### src/rtl/red_pkg.sv
// Shared constants and state encoding for the RED split/reduce blocks.
package red_pkg;

  localparam logic signed [16:0] RED_MIN  = -17'sd512;
  localparam logic signed [16:0] RED_MAX  = 17'sd508;
  localparam logic signed [16:0] LANE_MIN = -17'sd128;
  localparam logic signed [16:0] LANE_MAX = 17'sd127;

  typedef enum logic [1:0] {
    IDLE  = 2'd0,
    SPLIT = 2'd1,
    DONE  = 2'd2
  } state_t;

endpackage

### src/rtl/red_16bit.sv
// RED reduction: sum of the four signed byte lanes of {a, b}, sign-extended to 16 bits.
module red_16bit (
  input  logic [15:0] a,
  input  logic [15:0] b,
  output logic [15:0] result
);

  // Sign-extend each lane and add.
  always_comb begin
    result = {{8{a[15]}}, a[15:8]} + {{8{a[7]}}, a[7:0]}
           + {{8{b[15]}}, b[15:8]} + {{8{b[7]}}, b[7:0]};
  end

endmodule

### src/rtl/red_split_16bit.sv
// Greedy multi-cycle split of a signed sum S into four saturating byte lanes.
// Optional self-check against red_16bit when RED_SPLIT_CHECK_EN is defined.
module red_split_16bit
  import red_pkg::*;
(
  input  logic        clk,
  input  logic        rst_n,
  input  logic        in_valid,
  output logic        in_ready,
  input  logic [15:0] s_in,
  output logic        out_valid,
  input  logic        out_ready,
  output logic [15:0] A_out,
  output logic [15:0] B_out,
  output logic        ovf,
  output logic        chk_err
);

  state_t             state_r;
  state_t             state_s;
  logic signed [16:0] rem_r;
  logic signed [16:0] s_ext_s;
  logic [1:0]         idx_r;
  logic [31:0]        lanes_r;
  logic [31:0]        lanes_next_s;
  logic [7:0]         lane_s;
  logic               in_ready_r;
  logic               out_valid_r;
  logic               ovf_r;
  logic               chk_err_r;
  logic               chk_s;

  function automatic logic [7:0] sat8(input logic signed [16:0] v);
    if (v > LANE_MAX) begin
      return 8'h7F;
    end else if (v < LANE_MIN) begin
      return 8'h80;
    end else begin
      return v[7:0];
    end
  endfunction

  // Current lane value and the lane vector as it will look after this SPLIT cycle.
  always_comb begin
    s_ext_s      = $signed({s_in[15], s_in});
    lane_s       = sat8(rem_r);
    lanes_next_s = lanes_r;
    case (idx_r)
      2'd0:    lanes_next_s[31:24] = lane_s;
      2'd1:    lanes_next_s[23:16] = lane_s;
      2'd2:    lanes_next_s[15:8]  = lane_s;
      2'd3:    lanes_next_s[7:0]   = lane_s;
      default: lanes_next_s        = lanes_r;
    endcase
  end

`ifdef RED_SPLIT_CHECK_EN
  logic [15:0] s_r;
  logic [15:0] red_sum_s;

  // The reducer sees the final lanes on the DONE entry edge.
  red_16bit u_red (
    .a      (lanes_next_s[31:16]),
    .b      (lanes_next_s[15:0]),
    .result (red_sum_s)
  );

  // Hold the accepted S for comparison against the reduced lanes.
  always_ff @(posedge clk or negedge rst_n) begin
    if (!rst_n) begin
      s_r <= 16'd0;
    end else if ((state_r == IDLE) && in_valid) begin
      s_r <= s_in;
    end
  end

  // Mismatch only matters when the split was supposed to be exact.
  always_comb begin
    chk_s = ~ovf_r & (red_sum_s != s_r);
  end
`else
  // Self-check absent: never flag.
  always_comb begin
    chk_s = 1'b0;
  end
`endif

  // Next-state logic.
  always_comb begin
    state_s = state_r;
    case (state_r)
      IDLE:    state_s = in_valid ? SPLIT : IDLE;
      SPLIT:   state_s = (idx_r == 2'd3) ? DONE : SPLIT;
      DONE:    state_s = out_ready ? IDLE : DONE;
      default: state_s = IDLE;
    endcase
  end

  // State, datapath and registered handshake outputs.
  always_ff @(posedge clk or negedge rst_n) begin
    if (!rst_n) begin
      state_r     <= IDLE;
      rem_r       <= 17'sd0;
      idx_r       <= 2'd0;
      lanes_r     <= 32'd0;
      in_ready_r  <= 1'b1;
      out_valid_r <= 1'b0;
      ovf_r       <= 1'b0;
      chk_err_r   <= 1'b0;
    end else begin
      state_r     <= state_s;
      in_ready_r  <= (state_s == IDLE);
      out_valid_r <= (state_s == DONE);
      case (state_r)
        IDLE: begin
          if (in_valid) begin
            rem_r     <= s_ext_s;
            idx_r     <= 2'd0;
            lanes_r   <= 32'd0;
            ovf_r     <= (s_ext_s < RED_MIN) | (s_ext_s > RED_MAX);
            chk_err_r <= 1'b0;
          end
        end
        SPLIT: begin
          lanes_r   <= lanes_next_s;
          rem_r     <= rem_r - $signed({{9{lane_s[7]}}, lane_s});
          idx_r     <= idx_r + 2'd1;
          chk_err_r <= (idx_r == 2'd3) ? chk_s : 1'b0;
        end
        DONE: begin
          if (out_ready) begin
            chk_err_r <= 1'b0;
          end
        end
        default: begin
          chk_err_r <= 1'b0;
        end
      endcase
    end
  end

  assign in_ready  = in_ready_r;
  assign out_valid = out_valid_r;
  assign A_out     = lanes_r[31:16];
  assign B_out     = lanes_r[15:0];
  assign ovf       = ovf_r;
  assign chk_err   = chk_err_r;

endmodule

### config.mk
export PLATFORM = ihp-sg13g2
export DESIGN_NAME = red_split_16bit
export DESIGN_NICKNAME = d
export VERILOG_FILES = /design/src/rtl/red_pkg.sv /design/src/rtl/red_16bit.sv /design/src/rtl/red_split_16bit.sv
export SDC_FILE = /design/constraint.sdc
export NUM_CORES = 1
export LEC_CHECK = 0
export ABC_AREA = 1
export BUFFER_PORTS_ARGS = -buffer_cell sg13g2_buf_2
export CAP_MARGIN = 20
export CORE_MARGIN = 24
export CORE_UTILIZATION = 55
export DETAILED_ROUTE_END_ITERATION = 8
export GPL_TIMING_DRIVEN = 0
export PLACE_DENSITY = 0.8
export REMOVE_ABC_BUFFERS = 1
export SYNTH_ARGS = -nofsm -noshare
export SYNTH_HDL_FRONTEND = slang
export SYNTH_SLANG_ARGS = --single-unit
### constraint.sdc
create_clock -name clk -period 2.9 [get_ports clk]
set_input_delay 0.58 -clock clk [delete_from_list [all_inputs] [get_ports clk]]
set_output_delay 0.58 -clock clk [all_outputs]
set_load 0.05 [all_outputs]
After elaboration in Yosys (flattened, before gate mapping):

Cells that the tools add are included.

* memories: 0
* memory bits (writable): 0
* bits in latches: 0
* word-level logic and storage cells: 60
* output and inout port bits: 36
* bits in registers: 57
* input bits: 20
* bits in read-only memories: 0

* shift-type cells: 0
* eq/ne operators: 12
* bitwise gates (word level): 1
* multiply operators: 0
* multiplexer cells: 19
* reductions and logical operators: 11
* divide/modulo/power cells: 0
* $lt $le $gt $ge: 4
* $add $sub $neg: 2

Operator list (count)
* case mux 32 bit (2 select lines): 1
* two-way mux 8 bit: 6
* case mux 17 bit (2 select lines): 1
* two-way mux 32 bit: 1
* greater-than comparator 17 x 8 -> 1 bit, second input constant: 1
* less-than comparator 17 x 8 -> 1 bit, second input constant: 1
* two-way mux 17 bit: 1
* subtractor 17 x 8 -> 17 bit: 1
* greater-than comparator 16 x 10 -> 1 bit, second input constant: 1
* less-than comparator 16 x 10 -> 1 bit, second input constant: 1
* AND reduction 3 bit: 4
* equality test 2 bit, second input constant: 4
* zero test 2 bit: 3
* two-way mux 2 bit: 3
* != test 2 x 1 -> 1 bit, second input constant: 3
* != test 2 bit, second input constant: 3
* case mux 2 bit (3 select lines): 1
* AND reduction 2 bit: 3
* equality test 2 x 1 -> 1 bit, second input constant: 2
* case mux 2 bit (2 select lines): 1
* two-way mux 1 bit: 3
* adder 2 x 1 -> 2 bit, second input constant: 1
* case mux 1 bit (2 select lines): 1
* nonzero test 2 bit: 1
* bitwise OR 1 bit: 1

Longest topological paths before layout:

Gate-level depths: netlist (run 1).

* depth in word-level cells: 5
* mapped depth: 21
* gate-level depth less buffers: 21

Worst setup path before layout (run 1):

OpenSTA, ideal clock, no wires.

* kind: input to register
* from: input port in_valid
* to: register lanes_r[24]
* stages on the path: 8
* data arrival time: 1.561 ns
* setup time: 0.123 ns
* data required time: 2.777 ns
* setup slack: 1.216 ns
* cell sequence: nor2b_1 -> buf_1 -> inv_1 -> nor2_1 -> inv_1 -> o21ai_1 -> buf_1 -> mux2_1

* cells in the longest elaborated chain, start to end: 2

Ends and longest elaborated chain
* start, declared: RTL line red_split_16bit.sv:8 `input logic in_valid,`
* != test 2 bit (no line)
* AND reduction 3 bit (no line)
* end signal, assigned: RTL line red_split_16bit.sv:125 `lanes_r <= lanes_next_s;`
* end, declared: RTL line red_split_16bit.sv:24 `logic [31:0] lanes_r;`

No other way between the ends.
A chain may end at the register's enable or synchronous reset.

Worst setup path after layout (run 1):

* from: register rem_r[16]
* to: register rem_r[15]

* cells in the longest elaborated chain, start to end: 5

Ends and longest elaborated chain
* start, declared: RTL line red_split_16bit.sv:21 `logic signed [16:0] rem_r;`
* start signal, assigned: RTL line red_split_16bit.sv:117 `rem_r <= s_ext_s;`
* start signal, assigned: RTL line red_split_16bit.sv:126 `rem_r <= rem_r - $signed({{9{lane_s[7]}}, lane_s});`
* less-than comparator 17 x 8 -> 1 bit: RTL line red_split_16bit.sv:36 `end else if (v < LANE_MIN) begin`
* two-way mux 8 bit: RTL line red_split_16bit.sv:36
* two-way mux 8 bit (*): RTL line red_split_16bit.sv:34 `if (v > LANE_MAX) begin`
* subtractor 17 x 8 -> 17 bit (*): RTL line red_split_16bit.sv:126
* case mux 17 bit (2 select lines) (*): RTL line red_split_16bit.sv:114 `case (state_r)`

Mark *: on every way between the ends. The rest lies on a longest branch, timed or not.

==> summary.txt, run 1 <==
Via count -> 2526
Finished Layout Cells -> 406
Synth Cell Area -> 5460 µm²
Chip width -> 148 µm
Worst EP required -> 3.02 ns
Core footprint -> 9390 µm²
Total track usage -> 7.24%
Initial core utilization -> 58.1%
Minimum clock period after layout -> 2.30 ns
Startpoint types -> register
Yosys top cell area share -> 49.4%
Worst slew margin -> 75.3%
Clock root buffer -> buf_4
Number of global-route vias before repair -> 2664
Cell internal pwr -> 0.00245 W
HP Start -> ovf
Finished Cell Area -> 6180 µm²
Worst-Margin Slew -> 0.620 ns
XOR/XNOR share of the synthesized area -> 5.05%
CTS tree -> built
Outcome -> finished clean
Dpl hpwl -> 8.92 mm
Metal4 wire len -> 309 µm
Metal2 wire length -> 5.72 mm
Register area share after synthesis -> 49.4%
Post-layout nets -> 427
Crit path from -> rem_r[16]
Drt drc -> 0
Syn Inst Count -> 328
Final ANT Viol Nets -> 0
First-pass detailed-route iteration total -> 4
Largest area contributor in the netlist -> dfrbpq_1
CTS Buf Count -> 9
Complex-gate fraction of the synthesized area -> 11.6%
Worst Setup End Kind -> register
CP Class -> reg2reg
Fin. max-slew vios -> 0
Drt wl/cell -> 27.5 µm
Drt initial violations -> 219
Final Hold Viols -> 0
Fillers -> 488
Largest net degree at the start of global routing -> 9
Total area of sequential cells -> 2690 µm²
Synth warnings -> 1
Worst-case clock buffer depth -> 2
Worst min-delay path class -> reg2reg
Pwr dens -> 648 nW/µm²
Synth Flop Type -> dfrbpq_1
Synth unique cells -> 31
Commonest non-fill, non-tap cell in the layout -> dfrbpq_1
Sink Count -> 55
RR Startpoint -> rem_r[16]
Routed wl Metal3 -> 5.14 mm
Most frequent cells in the layout -> dfrbpq_1 (55), buf_2 (54), nand2_1 (42), o21ai_1 (36), mux2_1 (32)
Multi-input gate area -> 2500 µm²
Worst EP arrival -> 2.42 ns
Leakage power -> 231 nW
Crit share post-route -> 79.4%
H-tree depth reported by CTS -> 3
Max-cap check violation count -> 0
Simple-gate portion of the synthesized area -> 18.4%
Number of setup violations in the final report -> 0
Final GP Congestion -> 0.512
Vias/cell -> 6.22
Total gr overflow -> 0
TNS Setup -> 0 ns
Portion of netlist area occupied by mux cells -> 10.6%
Clk_skew -> 0.0125 ns
Worst-path clk slew -> 0.06 ns
Synthesized area per cell -> 16.6 µm²
Yosys reg bits -> 55
IO Pins -> 56
Max-fanout violation count -> 0
Antenna cells -> 0
Crit path max fanout -> 8
Die ar. -> 21800 µm²
Total Wirelength -> 11.2 mm
First-pass GRT wire length -> 17.7 mm
Clock Latency Late Sink -> 0.24 ns
# resized after CTS -> 0
Cells taking the most area after synthesis -> dfrbpq_1 (49%), mux2_1 (11%), o21ai_1 (6.0%)
Synthesis-to-layout area growth -> 13.1%
Clk network pwr share -> 6.8%
Layout cell share with drive strength beyond 1 -> 22.4%
Max Clock Freq -> 0.434 GHz
DP Area -> 6040 µm²
Switch share -> 38.8%
Initial antenna violation count -> 0
Buffer count from post-CTS setup fixing -> 0
Peak VDD IR -> 8.88 mV
Hold_buf cts -> 0
Row count -> 25
Largest family of logic cells by synthesized area -> simple AND/OR/NAND/NOR gates
Port buffer count -> 54
Sw Pwr -> 0.00155 W
Die height -> 148 µm
Gate power share -> 50.7%
Unrepaired setup endpoints after global routing -> no
Cell total after placement -> 396
Tapcells -> 0
Seq pwr share -> 42.4%
==> cell usage after synthesis (all sizes together) (5+ instances only) <==
library cell  instances
dfrbpq               55
nand2                55
o21ai                36
inv                  32
mux2                 32
nor2                 18
a21oi                17
nand3                17
xnor2                14
buf                   9
a22oi                 7
nor2b                 7
nand2b                6
xor2                  5
==> flip-flops by register name, summed over array words and instances (netlist names) <==
signal     flops
lanes_r       32
rem_r         17
idx_r          2
in_ready       1
state_r        1
out_valid      1
ovf            1
==> critical path: stages, from the launching register on <==
cell and delay, ns:
dfrbpq_1 0.18, buf_1 0.13, inv_1 0.05, buf_1 0.14, buf_1 0.21, nor2_2 0.09
buf_1 0.17, nand2_2 0.06, o21ai_1 0.09, o21ai_1 0.20, nand2_1 0.10, nand2_2 0.05
nand3_1 0.07, nand2_1 0.08, nand3_1 0.13, nand2_2 0.08, nand2_2 0.07, nand2_2 0.05
nand2_2 0.06, nand3_1 0.05, nand3_1 0.08, nand2_1 0.04
==> kinds of logic (layout without fill, tap and decap cells) <==
group | after synthesis | in the layout
flops | 55 | 55
buf+inv | 41 | 119
xor+xnor | 19 | 19
mux | 32 | 32
simple gates | 115 | 115
other cells | 1 | 1
compound gates | 65 | 65
==> path summary, 6_finish.rpt <==
kind                          endpoint  depth (start not counted)  slack, ns
max                          rem_r[15]                         21       0.60
min                                ovf                          2       0.32
max reg2reg                  rem_r[15]                         21       0.60
min reg2reg                        ovf                          2       0.32
max in group asynchronous   lanes_r[0]                          4       1.68
min in group asynchronous  lanes_r[22]                          3       0.91
==> stage by stage <==
stage | total power, W | hold slack [ns] | utilization (%) | worst slack [ns]
final | 0.00400 | 0.316 | 65.8 | 0.598
after floorplan | 0.00320 | 0.301 | - | 1.05
after global placement | 0.00363 | 0.295 | 62.6 | 0.643
after global routing | 0.00427 | 0.332 | 65.8 | 0.335
after detailed placement | 0.00373 | 0.295 | 64.3 | 0.609
after CTS | 0.00401 | 0.319 | 65.8 | 0.621
==> power groups by stage <==
stage	logic, W	clock network (W)	registers (W)
2_1_floorplan	0.00121	0	0.00199
3_3_place_gp	0.00190	0	0.00172
3_5_place_dp	0.00201	0	0.00171
4_1_cts	0.00203	0.000278	0.00170
5_1_grt	0.00223	0.000307	0.00173
6_report	0.00203	0.000274	0.00170
==> cell type report <==
cell class              instances  share of cell area [%]
multi-input cells             231                    40.4
clock inverters                 1                  0.0881
inverters                      32                    3.00
flip-flops and latches         55                    43.6
tie cells                       1                   0.118
clock buffers                   9                    2.12
repair buffers                 77                    10.6
==> metal layers <==
metal | up-vias | share of wire, % | track usage (%)
Metal1 | 1305 | - | -
Metal2 | 1155 | 51 | 17.5
Metal3 | 66 | 46 | 12.0
Metal4 | 0 | 2.8 | 0
Metal5 | - | 0 | 0
Note: power is estimated with default switching activity, not from simulation.
==> run 2: changes to the inputs <==
==> constraint.sdc (replaced) <==
create_clock -name clk -period 2.4 [get_ports clk]
set_input_delay 0.48 -clock clk [delete_from_list [all_inputs] [get_ports clk]]
set_output_delay 0.48 -clock clk [all_outputs]
set_load 0.05 [all_outputs]
==> summary.txt, run 2 (synthesized netlist as in run 1, its figures left out) <==
TNS Setup -> 0 ns (unchanged)
Drt drc -> 0 (unchanged)
First-pass detailed-route iteration total -> 4 (unchanged)
Most used cell, CP -> nand2_2
Crit share post-route -> 88.5% (+9.2 points)
Leakage power -> 230 nW (-0.51%)
Row count -> 25 (unchanged)
Max Clock Freq -> 0.471 GHz (+8.3%)
Port buffer count -> 54 (unchanged)
Delay-heaviest family, CP -> simple AND/OR/NAND/NOR gates
Worst slew margin -> 74.7% (-0.61 points)
First-pass GRT wire length -> 17.7 mm (unchanged)
CTS Buf Count -> 9 (unchanged)
Biggest regs -> lanes_r: 32 flops, rem_r: 17 flops, idx_r: 2 flops
Gate power share -> 50.9% (+0.2 points)
Number of setup violations in the final report -> 0 (unchanged)
Worst EP arrival -> 2.24 ns (-0.18 ns)
Biggest register -> lanes_r
Clk network pwr share -> 6.8% (about the same)
Initial core utilization -> 58.1% (unchanged)
Total Wirelength -> 11.2 mm (-0.11%)
Max-cap check violation count -> 0 (unchanged)
Final GP Congestion -> 0.512 (unchanged)
Final ANT Viol Nets -> 0 (unchanged)
H-tree depth reported by CTS -> 3 (unchanged)
Crit path buf inv count -> 5 (unchanged)
Cells on Worst Hold Path -> 2 (unchanged)
Initial antenna violation count -> 0 (unchanged)
Vias/cell -> 6.20 (-0.29%)
Routed wl Metal3 -> 5.09 mm (-0.82%)
Max-fanout violation count -> 0 (unchanged)
Antenna cells -> 0 (unchanged)
Hold EP -> ovf
Peak VDD IR -> 10.8 mV (+21%)
Outcome -> finished clean
Clk_skew -> 0.0126 ns (+0.000129 ns)
Worst-Margin Slew -> 0.636 ns (+0.0152 ns)
CP Class -> reg2reg
Hold_buf cts -> 0 (unchanged)
Fillers -> 488 (unchanged)
Clock Latency Late Sink -> 0.24 ns (about the same)
CTS tree -> built
Dpl hpwl -> 8.92 mm (unchanged)
CP Cell Sequence -> buf_1 > inv_1 > buf_1 > buf_4 > nor2_2 > buf_2 > nand2_2 > o21ai_1 > o21ai_1 > nand2_1 > nand2_2 > nand3_1 > nand2_1 > nand3_1 > nand2_2 > nand2_2 > nand2_2 > nand2_2 > nand3_1 > nand3_1 > nand2_1
Core footprint -> 9390 µm² (unchanged)
R2R setup slack -> 0.27 ns (-0.32 ns)
Metal4 wire len -> 331 µm (+7.1%)
Synthesis-to-layout area growth -> 13.4%
Fin. max-slew vios -> 0 (unchanged)
CP max stage delay -> 0.18 ns (-0.03 ns)
Layout cell share with drive strength beyond 1 -> 22.9% (+0.44 points)
Largest net degree at the start of global routing -> 9 (unchanged)
Total track usage -> 7.24% (unchanged)
RR Startpoint -> rem_r[16]
Die ar. -> 21800 µm² (unchanged)
Drt initial violations -> 220 (+0.46%)
Metal2 wire length -> 5.70 mm (-0.31%)
Unrepaired setup endpoints after global routing -> no
Startpoint types -> register
Seq pwr share -> 42.3% (about the same)
Layout Utilization -> 66.0% (+0.17 points)
Pwr dens -> 784 nW/µm² (+21%)
Via count -> 2525 (-0.040%)
Worst-path clk slew -> 0.06 ns (about the same)
IO Pins -> 56 (unchanged)
Switch share -> 38.8% (-0.041 points)
Worst EP required -> 2.52 ns (-0.50 ns)
Max reg flops -> 32 (unchanged)
Drt wl/cell -> 27.4 µm (-0.35%)
Cell internal pwr -> 0.00297 W (+21%)
Cell total after placement -> 396 (unchanged)
Clock root buffer -> buf_4
Worst R2R End -> rem_r[15]
Final Hold Viols -> 0 (unchanged)
HP Start -> ovf
Chip width -> 148 µm (unchanged)
Total gr overflow -> 0 (unchanged)
Crit path max fanout -> 8 (unchanged)
Sink Count -> 55 (unchanged)
Most frequent cells in the layout -> buf_2 (55), dfrbpq_1 (55), nand2_1 (42), o21ai_1 (36), mux2_1 (32)
Worst Setup End Kind -> register
Number of global-route vias before repair -> 2664 (unchanged)
Slowest cell on the critical path -> dfrbpq_1
Worst min-delay path class -> reg2reg
Finished Layout Cells -> 407 (+0.25%)
Post-layout nets -> 428 (+0.23%)
R2R cell count -> 21 (unchanged)
Die height -> 148 µm (unchanged)
Worst-case clock buffer depth -> 2 (unchanged)
Tapcells -> 0 (unchanged)
Minimum clock period after layout -> 2.13 ns (-0.177 ns)
Sw Pwr -> 0.00188 W (+21%)
[run 2: changes by cell type in the layout (fill, tap and decap cells not counted), sizes merged]
cell  previous run  this run
buf             86        87
[run 2: cell type report]
cell class / count / area [µm²] / share of cell area, %
flip-flops and latches: 55 / 2690 / 43.5
multi-input cells: 231 / 2500 / 40.3
repair buffers: 78 / 673 / 10.9
inverters: 32 / 185 / 2.99
clock buffers: 9 / 131 / 2.11
tie cells: 1 / 7.26 / 0.117
clock inverters: 1 / 5.44 / 0.0879
[run 2: worst reg2reg max path, stage delays in order (launching register included)]
cell and delay (ns):
dfrbpq_1 0.18, buf_1 0.13, inv_1 0.05, buf_1 0.15, buf_4 0.17, nor2_2 0.05, buf_2 0.13, nand2_2 0.05
o21ai_1 0.08, o21ai_1 0.17, nand2_1 0.10, nand2_2 0.05, nand3_1 0.07, nand2_1 0.08, nand3_1 0.13, nand2_2 0.08
nand2_2 0.06, nand2_2 0.05, nand2_2 0.06, nand3_1 0.05, nand3_1 0.09, nand2_1 0.05
[run 2: power by group through the flow]
stage,Clock [W],Combinational (W),Sequential (W)
6_report,0.000331,0.00247,0.00205
5_1_grt,0.000371,0.00272,0.00209
4_1_cts,0.000336,0.00245,0.00206
3_5_place_dp,0,0.00243,0.00207
3_3_place_gp,0,0.00230,0.00208
2_1_floorplan,0,0.00146,0.00240
[run 2: worst max path at each step]
stage,endpoint,depth (start not counted),startpoint
floorplan,rem_r[12],16,rem_r[16]
global placement,rem_r[12],16,rem_r[16]
detailed placement,rem_r[15],21,rem_r[16]
CTS,rem_r[15],21,rem_r[16]
global route,rem_r[14],21,rem_r[16]
finish,rem_r[15],21,rem_r[16]
[run 2: stage by stage]
stage	area, µm²	setup WS (ns)	total power, W	hold WS [ns]
floorplan	5380	0.549	0.00387	0.301
global placement	5870	0.162	0.00438	0.295
detailed placement	6040	0.141	0.00450	0.295
CTS	6180	0.121	0.00484	0.319
global route	6190	0.00737	0.00518	0.332
finish	6190	0.275	0.00485	0.316
[run 2: per-layer routing]
layer	part of all wire, %	GRT usage, %	up-vias
Metal2	51	17.5	1143
Metal3	46	12.0	72
Metal4	3.0	0	2
Metal1	-	-	1308
Metal5	0.23	0	-
[run 2: repair_timing]
action                     4_1_cts  5_1_grt
resized for setup                0        3
setup endpoints to repair        0        7
setup buffers                    0        1
==> run 3: changes to the inputs <==
--- a/config.mk
+++ b/config.mk
@@ -10,6 +10,7 @@
 export CAP_MARGIN = 20
 export CORE_MARGIN = 24
 export CORE_UTILIZATION = 55
+export CTS_BUF_LIST = sg13g2_buf_8 sg13g2_buf_16
 export DETAILED_ROUTE_END_ITERATION = 8
 export GPL_TIMING_DRIVEN = 0
 export PLACE_DENSITY = 0.8
==> summary.txt, run 3 (synthesized netlist as in run 1, its figures left out) <==
Outcome -> finished clean
Crit path max fanout -> 8 (unchanged)
Layout cell share with drive strength beyond 1 -> 22.9% (unchanged)
Total track usage -> 7.27% (+0.028 points)
Die height -> 148 µm (unchanged)
Drt wl/cell -> 27.6 µm (+0.80%)
Worst-Margin Slew -> 0.629 ns (-0.00622 ns)
Chip width -> 148 µm (unchanged)
R2R setup slack -> 0.27 ns (about the same)
Switch share -> 37.9% (-0.90 points)
CP max stage delay -> 0.18 ns (about the same)
Worst slew margin -> 74.9% (+0.25 points)
Leakage power -> 230 nW (-0.16%)
CTS tree -> built
CP Class -> reg2reg
CP Cell Sequence -> buf_1 > inv_1 > buf_1 > buf_4 > nor2_2 > buf_2 > nand2_2 > o21ai_1 > o21ai_1 > nand3_1 > nand2_1 > nand2_1 > nand2b_1 > nand3_1 > nand2_1 > nand3_1 > nand2_1 > nand2_1 > nand3_1 > nand2b_1 > nand2_1
Peak VDD IR -> 7.86 mV (-27%)
Dpl hpwl -> 8.92 mm (unchanged)
Total gr overflow -> 0 (unchanged)
RR Startpoint -> rem_r[16]
Startpoint types -> register
First-pass detailed-route iteration total -> 4 (unchanged)
Vias/cell -> 6.29 (+1.3%)
Worst Setup End Kind -> register
Cell internal pwr -> 0.00311 W (+4.8%)
Tapcells -> 0 (unchanged)
Worst-case clock buffer depth -> 2 (unchanged)
HP Start -> ovf
Most used cell, CP -> nand2_1
Worst R2R End -> rem_r[14]
Fillers -> 475 (-2.7%)
Synthesis-to-layout area growth -> 14.9%
Max-cap check violation count -> 0 (unchanged)
Drt drc -> 0 (unchanged)
H-tree depth reported by CTS -> 3 (unchanged)
Minimum clock period after layout -> 2.13 ns (+0.00931 ns)
TNS Setup -> 0 ns (unchanged)
Total Wirelength -> 11.2 mm (+0.80%)
Worst EP arrival -> 2.20 ns (-0.04 ns)
Antenna cells -> 0 (unchanged)
IO Pins -> 56 (unchanged)
Core footprint -> 9390 µm² (unchanged)
Worst EP required -> 2.46 ns (-0.06 ns)
Initial antenna violation count -> 0 (unchanged)
First-pass GRT wire length -> 17.8 mm (+0.20%)
Clock root buffer -> buf_8
Sink Count -> 55 (unchanged)
R2R cell count -> 21 (unchanged)
Slowest cell on the critical path -> o21ai_1
Port buffer count -> 54 (unchanged)
Clock Latency Late Sink -> 0.18 ns (-0.06 ns)
Worst setup path endpoint -> rem_r[14]
Via count -> 2558 (+1.3%)
Final GP Congestion -> 0.512 (unchanged)
Number of global-route vias before repair -> 2676 (+0.45%)
Die ar. -> 21800 µm² (unchanged)
Final Hold Viols -> 0 (unchanged)
Multi-input gate area -> 2500 µm² (unchanged)
Pwr dens -> 799 nW/µm² (+2.0%)
Most frequent cells in the layout -> buf_2 (55), dfrbpq_1 (55), nand2_1 (42), o21ai_1 (36), mux2_1 (32)
Clk network pwr share -> 9.8% (+3.0 points)
Biggest register -> lanes_r
Clk_skew -> 0.00577 ns (-0.00686 ns)
Seq pwr share -> 41.1% (-1.2 points)
Row count -> 25 (unchanged)
Hold_buf cts -> 0 (unchanged)
Final ANT Viol Nets -> 0 (unchanged)
Drt initial violations -> 203 (-7.7%)
Total area of sequential cells -> 2690 µm² (unchanged)
Biggest regs -> lanes_r: 32 flops, rem_r: 17 flops, idx_r: 2 flops
Crit share post-route -> 88.9% (+0.39 points)
Worst min-delay path class -> reg2reg
Unrepaired setup endpoints after global routing -> no
Fin. max-slew vios -> 0 (unchanged)
Max Clock Freq -> 0.469 GHz (-0.44%)
Fin Hold WS -> 0.311 ns (-0.00521 ns)
Max-fanout violation count -> 0 (unchanged)
Post-layout nets -> 428 (unchanged)
Gate power share -> 49.1% (-1.8 points)
Number of setup violations in the final report -> 0 (unchanged)
Worst-path clk slew -> 0.03 ns (-0.03 ns)
Initial core utilization -> 58.1% (unchanged)
Largest net degree at the start of global routing -> 9 (unchanged)
Pwr Total -> 0.00501 W (+3.3%)
Max reg flops -> 32 (unchanged)
CTS Buf Count -> 9 (unchanged)
Crit path from -> rem_r[16]
Sw Pwr -> 0.00190 W (+0.91%)
## run 3: cell count changes in the layout (fill, tap and decap cells not counted)
cell,delta
buf_8,+9
buf_4,-9
## run 3: worst max-delay path, delay by kind of cell, from the launching register on
| family | cells | cell delay [ns] |
|---|---|---|
| AOI/OAI and AO/OA | 2 | 0.26 |
| buffers and inverters | 5 | 0.63 |
| DFF | 1 | 0.17 |
| and+or+nand+nor | 14 | 0.93 |
## run 3: per-layer routing
layer | GRT usage [%] | wire (µm) | vias to the layer above
Metal5 | 0 | 6 | -
Metal4 | 0.0211 | 503 | 2
Metal2 | 17.6 | 5580 | 1165
Metal1 | - | - | 1305
Metal3 | 12.1 | 5150 | 86
## run 3: final cells by class
cell class / count / area share (%)
Tie cell: 1 / 0.116
Timing Repair Buffer: 78 / 10.7
Sequential cell: 55 / 42.9
Clock buffer: 9 / 3.38
Clock inverter: 1 / 0.0868
Inverter: 32 / 2.95
Multi-Input combinational cell: 231 / 39.8
## run 3: worst min-delay path by stage
stage / endpoint / cells after the start / slack [ns]
final: ovf / 2 / 0.31
after floorplan: rem_r[1] / 2 / 0.30
after global placement: ovf / 2 / 0.30
after detailed placement: ovf / 2 / 0.29
after global routing: lanes_r[26] / 1 / 0.33
after CTS: ovf / 2 / 0.31
## run 3: power groups by stage
stage	combinational (W)	sequential, W	clock, W
after detailed placement	0.00243	0.00207	0
final	0.00246	0.00206	0.000491
after global placement	0.00230	0.00208	0
after CTS	0.00245	0.00206	0.000497
after floorplan	0.00146	0.00240	0
after global routing	0.00272	0.00210	0.000531
## run 3: repair_timing
item / 4_1_cts / 5_1_grt
resized for setup: 0 / 3
endpoints found under the setup margin: 0 / 7
setup buffers: 0 / 1
## run 3: metrics by stage
stage	area (µm²)	setup WS, ns	util, %	cells
after floorplan	5380	0.549	-	319
after detailed placement	6040	0.141	64.3	396
after CTS	6260	0.127	66.6	406
after global placement	5870	0.162	62.6	373
final	6270	0.266	66.8	407
after global routing	6270	0.00125	66.8	407
